<file path="config.mk">
export PLATFORM = ihp-sg13g2
export DESIGN_NAME = spart_rx
export DESIGN_NICKNAME = d
export VERILOG_FILES = /design/src/rtl/spart_pkg.sv /design/src/rtl/spart_sync2.sv /design/src/rtl/spart_rx.sv
export SDC_FILE = /design/constraint.sdc
export NUM_CORES = 1
export LEC_CHECK = 0
export BUFFER_PORTS_ARGS = -buffer_cell sg13g2_buf_4
export CORE_MARGIN = 30
export CORE_UTILIZATION = 51
export DETAILED_ROUTE_END_ITERATION = 16
export PLACE_DENSITY = 0.78
export SLEW_MARGIN = 40
export SYNTH_ARGS = -nofsm -noshare
export SYNTH_HDL_FRONTEND = slang
export SYNTH_SLANG_ARGS = --single-unit
</file>
<file path="constraint.sdc">
create_clock -name clk -period 1.25 [get_ports clk]
set_input_delay 0.125 -clock clk [delete_from_list [all_inputs] [get_ports clk]]
set_output_delay 0.125 -clock clk [all_outputs]
set_load 0.03 [all_outputs]
</file>
<file path="src/rtl/spart_pkg.sv">
// rtl/spart_pkg.sv - shared types and constants for the SPART receive path
package spart_pkg;

  typedef enum logic [2:0] {
    IDLE,
    START,
    DATA,
    PARITY,
    STOP
  } rx_state_t;

  localparam int OVERSAMPLE_DEF = 16;
  localparam int DATA_BITS_DEF  = 8;
  localparam int SAMPLE_W       = $clog2(OVERSAMPLE_DEF);
  localparam int BITCNT_W       = $clog2(DATA_BITS_DEF + 1);

endpackage

</file>
<file path="src/rtl/spart_sync2.sv">
// rtl/spart_sync2.sv - two-flop synchroniser with configurable reset value
module spart_sync2 #(
  parameter logic RESET_VAL = 1'b1
) (
  input  logic clk,
  input  logic rst,
  input  logic d,
  output logic q
);

  logic meta_q, meta_d;
  logic sync_q, sync_d;

  always_comb begin
    meta_d = d;
    sync_d = meta_q;
  end

  always_ff @(posedge clk or posedge rst) begin
    if (rst) begin
      meta_q <= RESET_VAL;
      sync_q <= RESET_VAL;
    end else begin
      meta_q <= meta_d;
      sync_q <= sync_d;
    end
  end

  assign q = sync_q;

endmodule

</file>
<file path="src/rtl/spart_rx.sv">
// rtl/spart_rx.sv - SPART receiver, 8N1 by default, 8E1 when SPART_RX_PARITY_EN is defined
module spart_rx
  import spart_pkg::*;
#(
  parameter int DATA_BITS  = DATA_BITS_DEF,
  parameter int OVERSAMPLE = OVERSAMPLE_DEF
) (
  input  logic                 clk,
  input  logic                 rst,
  input  logic                 rx_enable,
  input  logic                 rxd,
  input  logic                 rd_ack,
  output logic [DATA_BITS-1:0] rx_data,
  output logic                 rda,
  output logic                 framing_err,
  output logic                 overrun_err,
  output logic                 parity_err,
  output logic                 busy
);

  localparam int SMP_W = $clog2(OVERSAMPLE);
  localparam int BIT_W = $clog2(DATA_BITS + 1);
  localparam logic [SMP_W-1:0] SMP_LAST = SMP_W'(OVERSAMPLE - 1);
  localparam logic [SMP_W-1:0] SMP_MID  = SMP_W'(OVERSAMPLE / 2 - 1);
  localparam logic [BIT_W-1:0] BIT_LAST = BIT_W'(DATA_BITS - 1);

  logic                 rxd_s;
  rx_state_t            state_q, state_d;
  logic [SMP_W-1:0]     sample_cnt_q, sample_cnt_d;
  logic [BIT_W-1:0]     bit_cnt_q, bit_cnt_d;
  logic [DATA_BITS-1:0] shift_q, shift_d;
  logic [DATA_BITS-1:0] rx_data_q, rx_data_d;
  logic                 rda_q, rda_d;
  logic                 framing_err_q, framing_err_d;
  logic                 overrun_err_q, overrun_err_d;
  logic                 frame_done;

  spart_sync2 #(.RESET_VAL(1'b1)) u_rxd_sync (
    .clk(clk),
    .rst(rst),
    .d  (rxd),
    .q  (rxd_s)
  );

`ifdef SPART_RX_PARITY_EN
  logic parity_bit_q, parity_bit_d;
  logic parity_err_q, parity_err_d;
`endif

  always_comb begin
    state_d      = state_q;
    sample_cnt_d = sample_cnt_q;
    bit_cnt_d    = bit_cnt_q;
    shift_d      = shift_q;
    frame_done   = 1'b0;
`ifdef SPART_RX_PARITY_EN
    parity_bit_d = parity_bit_q;
`endif
    if (rx_enable) begin
      case (state_q)
        IDLE: begin
          if (!rxd_s) begin
            state_d      = START;
            sample_cnt_d = '0;
          end
        end
        START: begin
          if (sample_cnt_q == SMP_MID) begin
            sample_cnt_d = '0;
            bit_cnt_d    = '0;
            state_d      = rxd_s ? IDLE : DATA;
          end else begin
            sample_cnt_d = sample_cnt_q + 1'b1;
          end
        end
        DATA: begin
          // Power-of-two oversample lets the counter wrap on its own.
          sample_cnt_d = sample_cnt_q + 1'b1;
          if (sample_cnt_q == SMP_LAST) begin
            shift_d   = {rxd_s, shift_q[DATA_BITS-1:1]};
            bit_cnt_d = bit_cnt_q + 1'b1;
            if (bit_cnt_q == BIT_LAST) begin
`ifdef SPART_RX_PARITY_EN
              state_d = PARITY;
`else
              state_d = STOP;
`endif
            end
          end
        end
`ifdef SPART_RX_PARITY_EN
        PARITY: begin
          sample_cnt_d = sample_cnt_q + 1'b1;
          if (sample_cnt_q == SMP_LAST) begin
            parity_bit_d = rxd_s;
            state_d      = STOP;
          end
        end
`endif
        STOP: begin
          sample_cnt_d = sample_cnt_q + 1'b1;
          if (sample_cnt_q == SMP_LAST) begin
            frame_done = 1'b1;
            state_d    = IDLE;
          end
        end
        default: state_d = IDLE;
      endcase
    end
  end

  // Frame completion takes priority over a coincident rd_ack.
  always_comb begin
    rx_data_d     = rx_data_q;
    framing_err_d = framing_err_q;
    rda_d         = rda_q & ~rd_ack;
    overrun_err_d = overrun_err_q & ~rd_ack;
`ifdef SPART_RX_PARITY_EN
    parity_err_d  = parity_err_q;
`endif
    if (frame_done) begin
      rx_data_d     = shift_q;
      framing_err_d = ~rxd_s;
      overrun_err_d = overrun_err_q | (rda_q & ~rd_ack);
      rda_d         = 1'b1;
`ifdef SPART_RX_PARITY_EN
      parity_err_d  = (^shift_q) ^ parity_bit_q;
`endif
    end
  end

  always_ff @(posedge clk or posedge rst) begin
    if (rst) begin
      state_q       <= IDLE;
      sample_cnt_q  <= '0;
      bit_cnt_q     <= '0;
      shift_q       <= '0;
      rx_data_q     <= '0;
      rda_q         <= 1'b0;
      framing_err_q <= 1'b0;
      overrun_err_q <= 1'b0;
    end else begin
      state_q       <= state_d;
      sample_cnt_q  <= sample_cnt_d;
      bit_cnt_q     <= bit_cnt_d;
      shift_q       <= shift_d;
      rx_data_q     <= rx_data_d;
      rda_q         <= rda_d;
      framing_err_q <= framing_err_d;
      overrun_err_q <= overrun_err_d;
    end
  end

`ifdef SPART_RX_PARITY_EN
  always_ff @(posedge clk or posedge rst) begin
    if (rst) begin
      parity_bit_q <= 1'b0;
      parity_err_q <= 1'b0;
    end else begin
      parity_bit_q <= parity_bit_d;
      parity_err_q <= parity_err_d;
    end
  end
  assign parity_err = parity_err_q;
`else
  assign parity_err = 1'b0;
`endif

  assign rx_data     = rx_data_q;
  assign rda         = rda_q;
  assign framing_err = framing_err_q;
  assign overrun_err = overrun_err_q;
  assign busy        = (state_q != IDLE);

endmodule
</file>
<file path="ihp-sg13g2_excerpts/config.mk">
# Some lines of ihp-sg13g2/config.mk
# The design's config.mk overrides what is set with ?=.
export DONT_USE_CELLS += \
sg13g2_lgcp_1 \
sg13g2_sighold \
sg13g2_slgcp_1 \
sg13g2_dfrbp_2
export IO_PLACER_V ?= Metal2
export IO_PLACER_H ?= Metal3
export MIN_ROUTING_LAYER    ?= Metal2
export MAX_ROUTING_LAYER    ?= Metal5
</file>
<file path="ihp-sg13g2_excerpts/tech.lef">
# Some lines of ihp-sg13g2/lef/sg13g2_tech.lef
LAYER Metal2
  TYPE ROUTING ;
  DIRECTION VERTICAL ;
  PITCH 0.48 ;
  WIDTH 0.20 ;
END Metal2
LAYER Metal3
  TYPE ROUTING ;
  DIRECTION HORIZONTAL ;
  PITCH 0.42 ;
  WIDTH 0.20 ;
END Metal3
LAYER Metal4
  TYPE ROUTING ;
  DIRECTION VERTICAL ;
  PITCH 0.48 ;
  WIDTH 0.20 ;
END Metal4
LAYER Metal5
  TYPE ROUTING ;
  DIRECTION HORIZONTAL ;
  PITCH 0.42 ;
  WIDTH 0.20 ;
END Metal5
# Some lines of ihp-sg13g2/lef/sg13g2_stdcell.lef
SITE CoreSite
  CLASS CORE ;
  SIZE 0.48 BY 3.78 ;
END CoreSite
</file>
<file path="ihp-sg13g2_excerpts/setRC.tcl">
# Some lines of ihp-sg13g2/setRC.tcl
# kohm/um and pF/um, for estimates until the routed wires are extracted.
set_layer_rc -layer Metal2 -resistance 2.53519E-03 -capacitance 1.69121E-04
set_layer_rc -layer Metal3 -resistance 1.54329E-03 -capacitance 1.82832E-04
set_layer_rc -layer Metal4 -resistance 6.31424E-04 -capacitance 1.66454E-04
set_layer_rc -layer Metal5 -resistance 6.84051E-04 -capacitance 8.57431E-05
set_wire_rc -signal -resistance 2.07259E-03 -capacitance 1.73072E-04
set_wire_rc -clock -resistance 2.48603E-03 -capacitance 1.44812E-04
</file>
<file path="ihp-sg13g2_excerpts/cells.lib">
/* Excerpt of the cell library that the flow read, with its values unchanged. Cells: for some kinds
   of gate, the type with the most instances after synthesis (run 1). It also covers part of the
   worst setup path after layout (run 1). Delay tables are given for some arcs of that path, cut to
   the rows and columns near its slews and loads. Of an arc's conditions, only those that set its
   delay on the path are kept. Everything else is left out. */
/* ihp-sg13g2/lib/sg13g2_stdcell_typ_1p20V_25C.lib */
library (sg13g2_stdcell_typ_1p20V_25C) {
  delay_model : table_lookup;
  capacitive_load_unit (1,pf);
  leakage_power_unit : "1pW";
  time_unit : "1ns";
  voltage_unit : "1V";
  nom_temperature : 25;
  nom_voltage : 1.2;
  operating_conditions (sg13g2_stdcell_typ_1p20V_25C) {
    process : 1;
    temperature : 25;
    voltage : 1.2;
  }
  lu_table_template (TIMING_DELAY_7x7ds1) {
    variable_1 : input_net_transition;
    variable_2 : total_output_net_capacitance;
  }
  cell (sg13g2_buf_2) {
    area : 9.072;
    pin (X) {
      direction : "output";
      function : "A";
      max_capacitance : 0.6;
      timing () {
        related_pin : "A";
        timing_sense : positive_unate;
        timing_type : combinational;
        cell_fall (TIMING_DELAY_7x7ds1) {
          index_1 ("0.0966, 0.174, 0.3294");
          index_2 ("0.001, 0.0468");
          values ( \
            "0.0973287, 0.160149", \
            "0.121182, 0.185907", \
            "0.154834, 0.224317" \
          );
        }
      }
    }
    pin (A) {
      direction : "input";
      capacitance : 0.00261926;
      rise_capacitance : 0.002663;
      fall_capacitance : 0.00257552;
    }
  }
  cell (sg13g2_dfrbpq_1) {
    area : 48.9888;
    cell_leakage_power : 510.516;
    pin (Q) {
      direction : "output";
      function : "IQ";
      max_capacitance : 0.3;
      timing () {
        related_pin : "CLK";
        timing_sense : non_unate;
        timing_type : rising_edge;
        cell_fall (TIMING_DELAY_7x7ds1) {
          index_1 ("0.0186, 0.0966, 0.174");
          index_2 ("0.0234, 0.039, 0.0648");
          values ( \
            "0.209118, 0.243731, 0.300859", \
            "0.246853, 0.281603, 0.338701", \
            "0.272107, 0.306819, 0.363899" \
          );
        }
      }
    }
    pin (CLK) {
      direction : "input";
      capacitance : 0.00276968;
      rise_capacitance : 0.00296935;
      fall_capacitance : 0.00253673;
    }
    pin (D) {
      direction : "input";
      capacitance : 0.00141962;
      rise_capacitance : 0.00140953;
      fall_capacitance : 0.00142972;
    }
    pin (RESET_B) {
      direction : "input";
      capacitance : 0.00508666;
      rise_capacitance : 0.00509659;
      fall_capacitance : 0.00507838;
    }
    ff (IQ,IQN) {
      clear : "RESET_B'";
      clocked_on : "CLK";
      next_state : "D";
    }
  }
  cell (sg13g2_mux2_1) {
    area : 18.144;
    cell_leakage_power : 246.339;
    pin (X) {
      direction : "output";
      function : "(!S*A0)+(S*A1)";
      max_capacitance : 0.3;
    }
    pin (A0) {
      direction : "input";
      capacitance : 0.00278055;
      rise_capacitance : 0.00282301;
      fall_capacitance : 0.00273808;
    }
    pin (A1) {
      direction : "input";
      capacitance : 0.00288461;
      rise_capacitance : 0.0029269;
      fall_capacitance : 0.00284232;
    }
    pin (S) {
      direction : "input";
      capacitance : 0.00505031;
      rise_capacitance : 0.00509659;
      fall_capacitance : 0.00500403;
    }
  }
  cell (sg13g2_nand4_1) {
    area : 10.8864;
    pin (Y) {
      direction : "output";
      function : "!(A*B*C*D)";
      max_capacitance : 0.3;
      timing () {
        related_pin : "D";
        timing_sense : negative_unate;
        timing_type : combinational;
        cell_fall (TIMING_DELAY_7x7ds1) {
          index_1 ("0.0186, 0.0966, 0.174");
          index_2 ("0.001, 0.0234");
          values ( \
            "0.0829563, 0.26089", \
            "0.108794, 0.289985", \
            "0.1265, 0.313436" \
          );
        }
      }
    }
    pin (A) {
      direction : "input";
      capacitance : 0.00287103;
      rise_capacitance : 0.00290247;
      fall_capacitance : 0.00283958;
    }
    pin (B) {
      direction : "input";
      capacitance : 0.00301034;
      rise_capacitance : 0.00310698;
      fall_capacitance : 0.00291369;
    }
    pin (C) {
      direction : "input";
      capacitance : 0.00302907;
      rise_capacitance : 0.00313842;
      fall_capacitance : 0.00291972;
    }
    pin (D) {
      direction : "input";
      capacitance : 0.00299934;
      rise_capacitance : 0.00312127;
      fall_capacitance : 0.00287742;
    }
  }
  cell (sg13g2_nor2_1) {
    area : 7.2576;
    cell_leakage_power : 82.9235;
    pin (Y) {
      direction : "output";
      function : "!(A+B)";
      max_capacitance : 0.3;
    }
    pin (A) {
      direction : "input";
      capacitance : 0.00304068;
      rise_capacitance : 0.00301218;
      fall_capacitance : 0.00306918;
    }
    pin (B) {
      direction : "input";
      capacitance : 0.00291906;
      rise_capacitance : 0.00299277;
      fall_capacitance : 0.00284534;
    }
  }
  cell (sg13g2_o21ai_1) {
    area : 9.072;
    cell_leakage_power : 126.64;
    pin (Y) {
      direction : "output";
      function : "!((A1+A2)*B1)";
      max_capacitance : 0.3;
      timing () {
        related_pin : "A1";
        timing_sense : negative_unate;
        timing_type : combinational;
        cell_rise (TIMING_DELAY_7x7ds1) {
          index_1 ("0.0186, 0.0966, 0.174, 0.3294");
          index_2 ("0.001, 0.0234, 0.039");
          values ( \
            "0.0668415, 0.223627, 0.330984", \
            "0.0953483, 0.256032, 0.363672", \
            "0.113884, 0.283765, 0.391799", \
            "0.14018, 0.334521, 0.447091" \
          );
        }
      }
      timing () {
        related_pin : "B1";
        timing_sense : negative_unate;
        timing_type : combinational;
        when : "(!A1 * A2)";
        cell_fall (TIMING_DELAY_7x7ds1) {
          index_1 ("0.0966, 0.174");
          index_2 ("0.001, 0.0234, 0.039");
          values ( \
            "0.0513187, 0.164905, 0.230136", \
            "0.0623565, 0.198658, 0.268314" \
          );
        }
      }
    }
    pin (A1) {
      direction : "input";
      capacitance : 0.00337155;
      rise_capacitance : 0.00346418;
      fall_capacitance : 0.00327892;
    }
    pin (A2) {
      direction : "input";
      capacitance : 0.0033406;
      rise_capacitance : 0.00352754;
      fall_capacitance : 0.00315366;
    }
    pin (B1) {
      direction : "input";
      capacitance : 0.00320963;
      rise_capacitance : 0.00329962;
      fall_capacitance : 0.00311964;
    }
  }
}
</file>
The excerpt's cells in the synthesized netlist (run 1)
Cells by type: dfrbpq_1 (count 32, area 1567.6 um2); mux2_1 (count 15, area 272.2 um2); o21ai_1 (count 14, area 127.0 um2); nor2_1 (count 12, area 87.1 um2); nand4_1 (count 3, area 32.7 um2); buf_2 (count 1, area 9.1 um2); types not in the excerpt (19) (count 66, area 658.4 um2); all cells (count 143, area 2754.1 um2).

Cell delays on the worst setup path of the routed design (run 1)
Extracted parasitics: loads include the wires, and delays are computed at the effective capacitance, not at the whole load.

Kind: reg-to-reg. Launch clock arrival: 0.2143 ns.

Arcs: dfrbpq_1 (pins CLK to Q, edges rise to fall, wire delay to the input 0.0000 ns, input slew 0.0369 ns, fanout 8, load 0.0352 pF, arc delay 0.2438 ns, output arrival 0.4581 ns); buf_2 (pins A to X, edges fall to fall, wire delay to the input 0.0006 ns, input slew 0.1131 ns, fanout 7, load 0.0363 pF, arc delay 0.1508 ns, output arrival 0.6095 ns); o21ai_1 (pins A1 to Y, edges fall to rise, wire delay to the input 0.0004 ns, input slew 0.0690 ns, fanout 1, load 0.0046 pF, arc delay 0.1111 ns, output arrival 0.7210 ns); nand4_1 (pins D to Y, edges rise to fall, wire delay to the input 0.0000 ns, input slew 0.0866 ns, fanout 4, load 0.0227 pF, arc delay 0.2800 ns, output arrival 1.0011 ns); o21ai_1 (pins A1 to Y, edges fall to rise, wire delay to the input 0.0004 ns, input slew 0.2805 ns, fanout 1, load 0.0041 pF, arc delay 0.1578 ns, output arrival 1.1592 ns); o21ai_1 (pins B1 to Y, edges rise to fall, wire delay to the input 0.0000 ns, input slew 0.1034 ns, fanout 1, load 0.0049 pF, arc delay 0.0724 ns, output arrival 1.2317 ns).

Arrival time: 1.2318 ns. Data required time: 1.3389 ns. Path slack: 0.1072 ns.

==> qor.csv, run 1 <==
metric,value,unit
status,completed,
pre-CTS setup slack,46.4,ps
"Data arrival, critical path",1230,ps
post-synthesis cell area,2750,sq um
final WL,4480,um
FILL cells,278,
hold path depth,2,
Worst VDD drop,3850,uV
Synth Area per Inst,19.3,sq um
die area,17800,sq um
CTS tree,built,
Synth top area share,56.9,%
CTS Root Cell,buf_4,
RSZ-0062 raised after global routing,false,
Yosys warning count,1,
placed insts,169,
tap cells,0,
router iterations before antenna repair,5,
DRC viols,0,
Tmin final,1140,ps
number of global-route vias before repair,1154,
Worst Path Required,1340,ps
first-pass GRT wire length,7270,um
hold slack,24.7,ps
Yosys reg bits,32,
reg-to-reg endpoint,sample_cnt_q[2],
Synthesized Nets,148,
worst rel slew slack,87.8,%
Mapped Cells,143,
ranking of synthesized cells by area,"dfrbpq_1 57%, mux2_1 9.9%, o21ai_1 4.6%",
initial antenna violation count,0,
die width,133,um
CTS max path bufs,2,
DR vias/cell,6.26,
DIE HEIGHT,133,um
IO buf count,16,
share of post-route cells with drive strength above 1,17.9,%
Antenna Nets Post-Route,0,
final count of hold timing violations,0,
final setup fails,0,
PwrDens,734,nW/um^2
GRT Overall Usage,3.75,%
CTS H-Tree Depth,3,
Worst R2R Path Depth,5,
fin nets,186,
wire per inst,25.0,um
LEAKAGE,147,nW
row count,19,
Clock Sink Count,32,
post-synth cell types,25,
RD Place Congestion,0.503,
clock latency on the worst-skew pair,220,ps
gr ovfl total,0,
Setup CP Type,flip-flop to flip-flop,
max-fanout violation count,0,
final period utilization,91.4,%
hpwl dp,3460,um
drt initial violations,113,
Num CTS Buffers,9,
crit path max fanout,8,
critical path launch point type,flip-flop,
core area,5240,sq um
worst reg-to-reg setup slack,110,ps
Worst Setup SP,state_q[1],
start of the worst register-to-register path,state_q[1],
pin count of the biggest net entering global routing,9,
Initial Util,52.6,%
TNS Setup,0,ps
Worst Hold Launch,rxd,
max cap viols,0,
IO Count,18,
CP Capture Type,flip-flop,
P&R area growth vs syn,14.9,%
Diodes inserted,0,
Worst Hold End,u_rxd_sync.meta_q,
type of the most critical hold path,input pin to flip-flop,
total vias in the final route,1121,
CTS Hold Buffers Added,0,
fin cells,179,
clock slew at reported path FFs,40,ps
max-slew violations,0,
final worst slack,107,ps
sequential cell area fraction in the yosys report,56.9,%
top cell type by total area after synthesis,dfrbpq_1,
Max Freq,875,MHz
worst-margin pin slew,305,ps
Worst Skew,8.28,ps
worst max path at each step:
stage	end	slack, ps	depth (start not counted)
finish	sample_cnt_q[2]	110	5
global placement	shift_q[1]	140	4
global route	sample_cnt_q[3]	40	5
floorplan	shift_q[6]	80	5
CTS	rx_data[1]	40	4
detailed placement	framing_err	50	4
cell usage after synthesis:
master / count
nor4_1: 1
tielo: 1
nand3_1: 5
nor2b_1: 2
xnor2_1: 1
a22oi_1: 5
nand2_1: 9
buf_2: 1
nor3_1: 4
mux2_1: 15
and3_1: 2
nor4_2: 2
dfrbpq_1: 32
mux2_2: 1
a21oi_1: 5
nand3b_1: 2
inv_1: 8
or4_1: 1
nand4_1: 3
nand2b_1: 4
buf_8: 3
nor2_1: 12
o21ai_1: 14
buf_1: 5
and2_1: 5
cells by family after synthesis:
kind of cell	share of synthesized area [%]
AND/OR/NAND/NOR	17.7
flip-flops	56.9
AO/OA/AOI/OAI	8.23
buffers and inverters	5.80
multiplexers	10.6
XOR/XNOR	0.527
other	0.264
timing repair:
item                       in CTS  in global routing
pin swaps                       0                  1
gates resized for setup         1                  0
setup buffers                   0                  1
setup endpoints to repair       1                 15
placed cells by master, fill, tap and decap left out, types with 3 or more instances in the layout:
| cell type | Yosys | routed |
|---|---|---|
| buf_1 | 5 | 17 |
| a21oi_1 | 5 | 5 |
| a22oi_1 | 5 | 5 |
| buf_4 | 0 | 26 |
| and2_1 | 5 | 5 |
| nand3_1 | 5 | 5 |
| nand4_1 | 3 | 3 |
| nand2_1 | 9 | 9 |
| nor2_1 | 12 | 12 |
| o21ai_1 | 14 | 14 |
| inv_1 | 8 | 8 |
| dfrbpq_1 | 32 | 32 |
| nor3_1 | 4 | 3 |
| nand2b_1 | 4 | 4 |
| mux2_1 | 15 | 15 |
layer usage:
metal / global-route usage [%] / wire, um / up-vias
Metal1: - / - / 595
Metal2: 9.60 / 2430 / 504
Metal3: 5.77 / 1970 / 22
Metal4: 0.0519 / 86 / 0
Metal5: 0 / 0 / -
state kept, by name, indices dropped and copies added, names as in the netlist, 3 cells and up:
signal        count
rx_data           8
shift_q           8
bit_cnt_q         4
state_q           3
sample_cnt_q      4
per-stage QoR:
stage / util (%) / total power, mW / area, sq um
final: 60.4 / 2.32 / 3160
after global routing: 60.4 / 2.41 / 3160
after CTS: 60.1 / 2.33 / 3150
after detailed placement: 57.5 / 1.84 / 3010
after global placement: 57.5 / 1.82 / 3010
after floorplan: - / 1.78 / 2750
layout make-up:
cell class                 count  area, sq um  share of cell area [%]
clock buffer                   9          131                    4.13
timing repair buffer          36          388                    12.3
sequential                    32         1570                    49.5
tie                            1         7.26                   0.229
multi-input combinational     93         1030                    32.5
inverter                       8         43.5                    1.38
critical path: stages (launching register included):
cell and delay, ps:
dfrbpq_1 240, buf_2 150, o21ai_1 110, nand4_1 280
o21ai_1 160, o21ai_1 70
report_power, final:
group / total [mW] / switching (mW) / internal, mW
Combinational: 0.275 / 0.149 / 0.125
Sequential: 1.56 / 0.0599 / 1.50
Clock: 0.486 / 0.224 / 0.262
Total: 2.32 / 0.433 / 1.89
(Power assumes the default switching activity.)
==> inputs of run 2 (changes only) <==
Settings changed: CORE_UTILIZATION 51 to 40, PLACE_DENSITY 0.78 to 0.64.
Clock period 1.25 ns to 1 ns, I/O delays scaled along.
==> run 2 against run 1 <==
Against the previous run:
- register-to-register slack lost 90 ps
- clock power grew 28%
- sequential power increased by 24%
- critical path depth is the same
- maximum frequency grew 16%
- routed wire length grew 4.9%
- via count is 0.80% higher
- hold slack improved by 6.4 ps
- non-clock buffer count is 14 higher
- power increased by 27%
- design area rose by 6.6%
- cell count up 7.8%
- highest routed layer is now Metal5
==> qor.csv, run 2 (same netlist as run 1, synthesis figures left out) <==
metric,value,unit,change
placed insts,179,,+5.9%
hold slack,31.1,ps,+6.43 ps
critical path launch point type,flip-flop,,
GRT Overall Usage,3.50,%,-0.25 points
Max Freq,1020,MHz,+16%
initial antenna violation count,0,,unchanged
IO Count,18,,unchanged
worst-margin pin slew,213,ps,-92.0 ps
drt initial violations,99,,-12%
Worst Skew,6.87,ps,-1.41 ps
max cap viols,0,,unchanged
final count of hold timing violations,0,,unchanged
number of global-route vias before repair,1190,,+3.1%
start of the worst register-to-register path,sample_cnt_q[0],,
Worst R2R Path Depth,5,,unchanged
"Power, Total",2.94,mW,+27%
CTS Root Cell,buf_4,,
hold path depth,2,,unchanged
worst rel slew slack,91.5,%,+3.7 points
fin util,51.5,%,-8.9 points
Worst VDD drop,9350,uV,+140%
FILL cells,379,,+36%
IO buf count,16,,unchanged
Worst Hold End,overrun_err,,
pin count of the biggest net entering global routing,9,,unchanged
LEAKAGE,220,nW,+49%
Setup CP Type,flip-flop to flip-flop,,
Tmin final,982,ps,-161 ps
fin nets,200,,+7.5%
gr ovfl total,0,,unchanged
Diodes inserted,0,,unchanged
final WL,4700,um,+4.9%
"Data arrival, critical path",1090,ps,-140 ps
hpwl dp,3580,um,+3.4%
CP Capture Type,flip-flop,,
DIE HEIGHT,143,um,+7.1%
max-fanout violation count,0,,unchanged
reg-to-reg endpoint,framing_err,,
Initial Util,42.0,%,-11 points
DRC viols,0,,unchanged
row count,21,,+2
final setup fails,0,,unchanged
final cell area excluding filler cells,3370,sq um,+6.6%
die area,20400,sq um,+15%
total vias in the final route,1130,,+0.80%
first-pass GRT wire length,7560,um,+4.0%
TNS Setup,0,ps,unchanged
share of post-route cells with drive strength above 1,25.9,%,+8.0 points
core area,6550,sq um,+25%
clock slew at reported path FFs,40,ps,about the same
DR vias/cell,5.85,,-6.5%
crit path max fanout,4,,-4
RD Place Congestion,0.481,,-4.4%
"Cell Area, Placed",3150,sq um,+4.5%
PwrDens,872,nW/um^2,+19%
status,completed,,
worst reg-to-reg setup slack,20,ps,-90 ps
Clock Sink Count,32,,unchanged
final worst slack,18.4,ps,-88.7 ps
die width,143,um,+7.1%
router iterations before antenna repair,4,,-1
Worst Hold Launch,rd_ack,,
max-slew violations,0,,unchanged
CTS tree,built,,
CTS max path bufs,2,,unchanged
Worst Path Required,1110,ps,-230 ps
RSZ-0062 raised after global routing,true,,
fin cells,193,,+7.8%
pre-CTS setup slack,21.4,ps,-25.0 ps
P&R area growth vs syn,22.5,%,
tap cells,0,,unchanged
clock latency on the worst-skew pair,220,ps,about the same
most frequent cells in the layout,"29 x dfrbpq_1, 25 x buf_4, 19 x buf_1",,
"leading cell type in the layout, fill and taps excluded",dfrbpq_1,,
Num CTS Buffers,9,,unchanged
final period utilization,98.2,%,+6.7 points
wire per inst,24.3,um,-2.7%
CTS H-Tree Depth,3,,unchanged
type of the most critical hold path,input pin to flip-flop,,
Antenna Nets Post-Route,0,,unchanged
run 2: cell types whose count changed in the layout (fill, tap and decap cells not counted), moves of 2 or more:
cell,before,now
buf_2,2,10
buf_8,0,4
dfrbpq_1,32,29
dfrbpq_2,0,3
buf_1,17,19
run 2: power breakdown:
group | total [mW] | switching, mW | internal [mW]
registers | 1.93 | 0.0560 | 1.88
clock network | 0.620 | 0.292 | 0.328
logic | 0.388 | 0.215 | 0.173
run 2: area by class of cell:
type	count	area, sq um	share of cell area [%]
inverter	8	43.5	1.29
multi-input combinational	93	1050	31.0
clock buffer	9	131	3.87
sequential	32	1570	46.6
timing repair buffer	50	572	16.9
tie	1	7.26	0.215
run 2: worst max path at each step:
stage                          startpoint         endpoint  slack, ps  depth (start not counted)
after CTS                      state_q[1]  sample_cnt_q[2]          2                          6
after floorplan           sample_cnt_q[0]       shift_q[6]       -140                          5
after global placement          rx_enable       shift_q[4]         30                          6
after detailed placement       state_q[1]     bit_cnt_q[0]         20                          7
final                     sample_cnt_q[0]      framing_err         20                          5
after global routing      sample_cnt_q[2]     bit_cnt_q[2]        -70                          6
run 2: worst max-delay path: stages (launching register included):
cell      delay, ps
dfrbpq_1        180
nand4_1         110
buf_2           110
nor4_2          140
buf_2           160
mux2_1          170
run 2: timing repair:
action / CTS / global route
setup buffers: 2 / 2
hold endpoints to repair: 1 / 0
pin swaps: 0 / 4
endpoints found under the setup margin: 1 / 29
hold buffers: 1 / 0
gates resized for setup: 1 / 11
run 2: routing by layer:
| metal | global-route usage, % | wire length, um |
|---|---|---|
| Metal4 | 0 | 65 |
| Metal2 | 8.43 | 2520 |
| Metal3 | 5.85 | 2110 |
| Metal5 | 0 | 7 |
==> inputs of run 3 (changes only) <==
Settings changed: CORE_MARGIN 30 to 22.
Clock period 1 ns to 0.9 ns, I/O delays scaled along.
==> run 3 against run 2 <==
Against the previous run:
- the run now ends with negative setup slack unresolved
- die area decreased by 21%
- flip-flop and latch count unchanged
- combinational power increased by 31%
- register-to-register slack got worse by 120 ps
- non-clock buffer count increased by 8
- first-iteration DRC count increased by 6.1%
- setup slack got worse by 120 ps
- critical path depth unchanged
- core utilization increased by 2.6 points
- critical endpoint is now shift_q[4]
- largest cell class unchanged
- largest power group unchanged
- highest routed layer is now Metal4
==> qor.csv, run 3 (same netlist as run 1, synthesis figures left out) <==
metric,value,unit,change
crit path max fanout,8,,+4
tap cells,0,,unchanged
LEAKAGE,215,nW,-1.9%
Tmin final,1000,ps,+20.2 ps
Metal2 WL,2600,um,+3.3%
final worst slack,-102,ps,-120 ps
Initial Util,42.0,%,unchanged
final count of hold timing violations,0,,unchanged
clock latency on the worst-skew pair,220,ps,about the same
RD Place Congestion,0.481,,about the same
"leading cell type in the layout, fill and taps excluded",buf_4,,
"Data arrival, critical path",1100,ps,about the same
"Cell Area, Placed",3170,sq um,+0.58%
GRT Overall Usage,4.38,%,+0.88 points
Clock Sink Count,32,,unchanged
max-fanout violation count,0,,unchanged
first-pass GRT wire length,7560,um,unchanged
CTS tree,built,,
final cell area excluding filler cells,3540,sq um,+5.0%
die area,16100,sq um,-21%
final WL,4840,um,+3.0%
wire per inst,24.1,um,-1.1%
type of the most critical hold path,input pin to flip-flop,,
routing usage on Metal2,11.8,%,+3.4 points
DIE HEIGHT,127,um,-11%
most frequent cells in the layout,"28 x buf_4, 27 x dfrbpq_1, 21 x buf_1",,
"Power, Total",3.35,mW,+14%
DR vias/cell,6.09,,+4.1%
total vias in the final route,1225,,+8.4%
drt initial violations,105,,+6.1%
Metal4 Resource Use GR,0,%,unchanged
initial antenna violation count,0,,unchanged
row count,21,,unchanged
hold slack,27.2,ps,-3.97 ps
Worst Skew,6.50,ps,-0.362 ps
gr ovfl total,0,,unchanged
Antenna Nets Post-Route,0,,unchanged
IO buf count,16,,unchanged
DRC viols,0,,unchanged
CP Capture Type,flip-flop,,
CTS Root Cell,buf_4,,
max cap viols,0,,unchanged
RSZ-0062 raised after global routing,true,,
worst-margin pin slew,237,ps,+24.5 ps
core area,6550,sq um,unchanged
max-slew violations,0,,unchanged
pre-CTS setup slack,-84.5,ps,-106 ps
hpwl dp,3470,um,-2.9%
Metal4 wire length,164,um,+150%
Max Freq,998,MHz,-2.0%
die width,127,um,-11%
number of global-route vias before repair,1199,,+0.76%
status,finished with violations,,
P&R area growth vs syn,28.6,%,
Setup CP Type,flip-flop to flip-flop,,
final period utilization,111,%,+13 points
worst rel slew slack,90.5,%,-0.98 points
final setup fails,29,,+29
PwrDens,945,nW/um^2,+8.4%
GR peak layer,Metal2,,
Global Route Metal3 Usage,6.39,%,+0.55 points
CTS H-Tree Depth,3,,unchanged
Metal3 wire len,2080,um,-1.5%
failing checks,negative setup slack,,
CTS max path bufs,2,,unchanged
IO Count,18,,unchanged
router iterations before antenna repair,4,,unchanged
pin count of the biggest net entering global routing,9,,unchanged
clock slew at reported path FFs,40,ps,about the same
Num CTS Buffers,9,,unchanged
Diodes inserted,0,,unchanged
critical path launch point type,flip-flop,,
share of post-route cells with drive strength above 1,33.3,%,+7.4 points
Worst VDD drop,3850,uV,-59%
fin nets,208,,+4.0%
Worst Path Required,1000,ps,-110 ps
## run 3: layout make-up
class | instances | area [sq um]
Tie cell | 1 | 7.26
Timing Repair Buffer | 58 | 700
Clock buffer | 9 | 131
Multi-Input combinational cell | 93 | 1080
Sequential cell | 32 | 1580
Fill cell | 351 | 3010
Inverter | 8 | 43.5
## run 3: path summary, 6_finish.rpt
check | startpoint | to | slack [ps] | depth (start not counted)
min | rd_ack | overrun_err | 30 | 2
min in group asynchronous | rst | state_q[1] | 140 | 2
max | sample_cnt_q[0] | shift_q[4] | -100 | 5
max in group asynchronous | rst | bit_cnt_q[0] | 460 | 3
min reg2reg | u_rxd_sync.meta_q | u_rxd_sync.q | 200 | 0
max reg2reg | sample_cnt_q[0] | shift_q[4] | -100 | 5
## run 3: repair_timing
item / 4_1_cts / 5_1_grt
endpoints found under the hold margin: 1 / 0
setup buffers: 3 / 6
pin swaps: 5 / 12
resized for setup: 12 / 22
hold buffers: 1 / 0
endpoints found under the setup margin: 29 / 31
## run 3: per-layer routing
layer   part of all wire [%]  vias to the layer above
Metal1                     -                      633
Metal2                    54                      560
Metal3                    43                       32
Metal5                     0                        -
Metal4                   3.4                        0
## run 3: power by group
part           internal, mW  total (mW)  switching [mW]
registers              2.09        2.16          0.0735
clock network         0.364       0.670           0.306
logic                 0.256       0.510           0.255
total                  2.71        3.35           0.634
## run 3: worst max-delay path, cell delays in order (launching register included)
cell and delay, ps:
dfrbpq_2 190, nand4_1 120, buf_4 110, nor4_2 140, buf_8 140, mux2_2 180
## run 3: metrics by stage
step / TNS (ps) / instances / utilization, %
2_1_floorplan: -4490 / 143 / -
3_3_place_gp: -967 / 182 / 48.3
3_5_place_dp: -1220 / 182 / 48.3
4_1_cts: -1480 / 195 / 51.7
5_1_grt: -4030 / 201 / 54.0
6_report: -2070 / 201 / 54.0
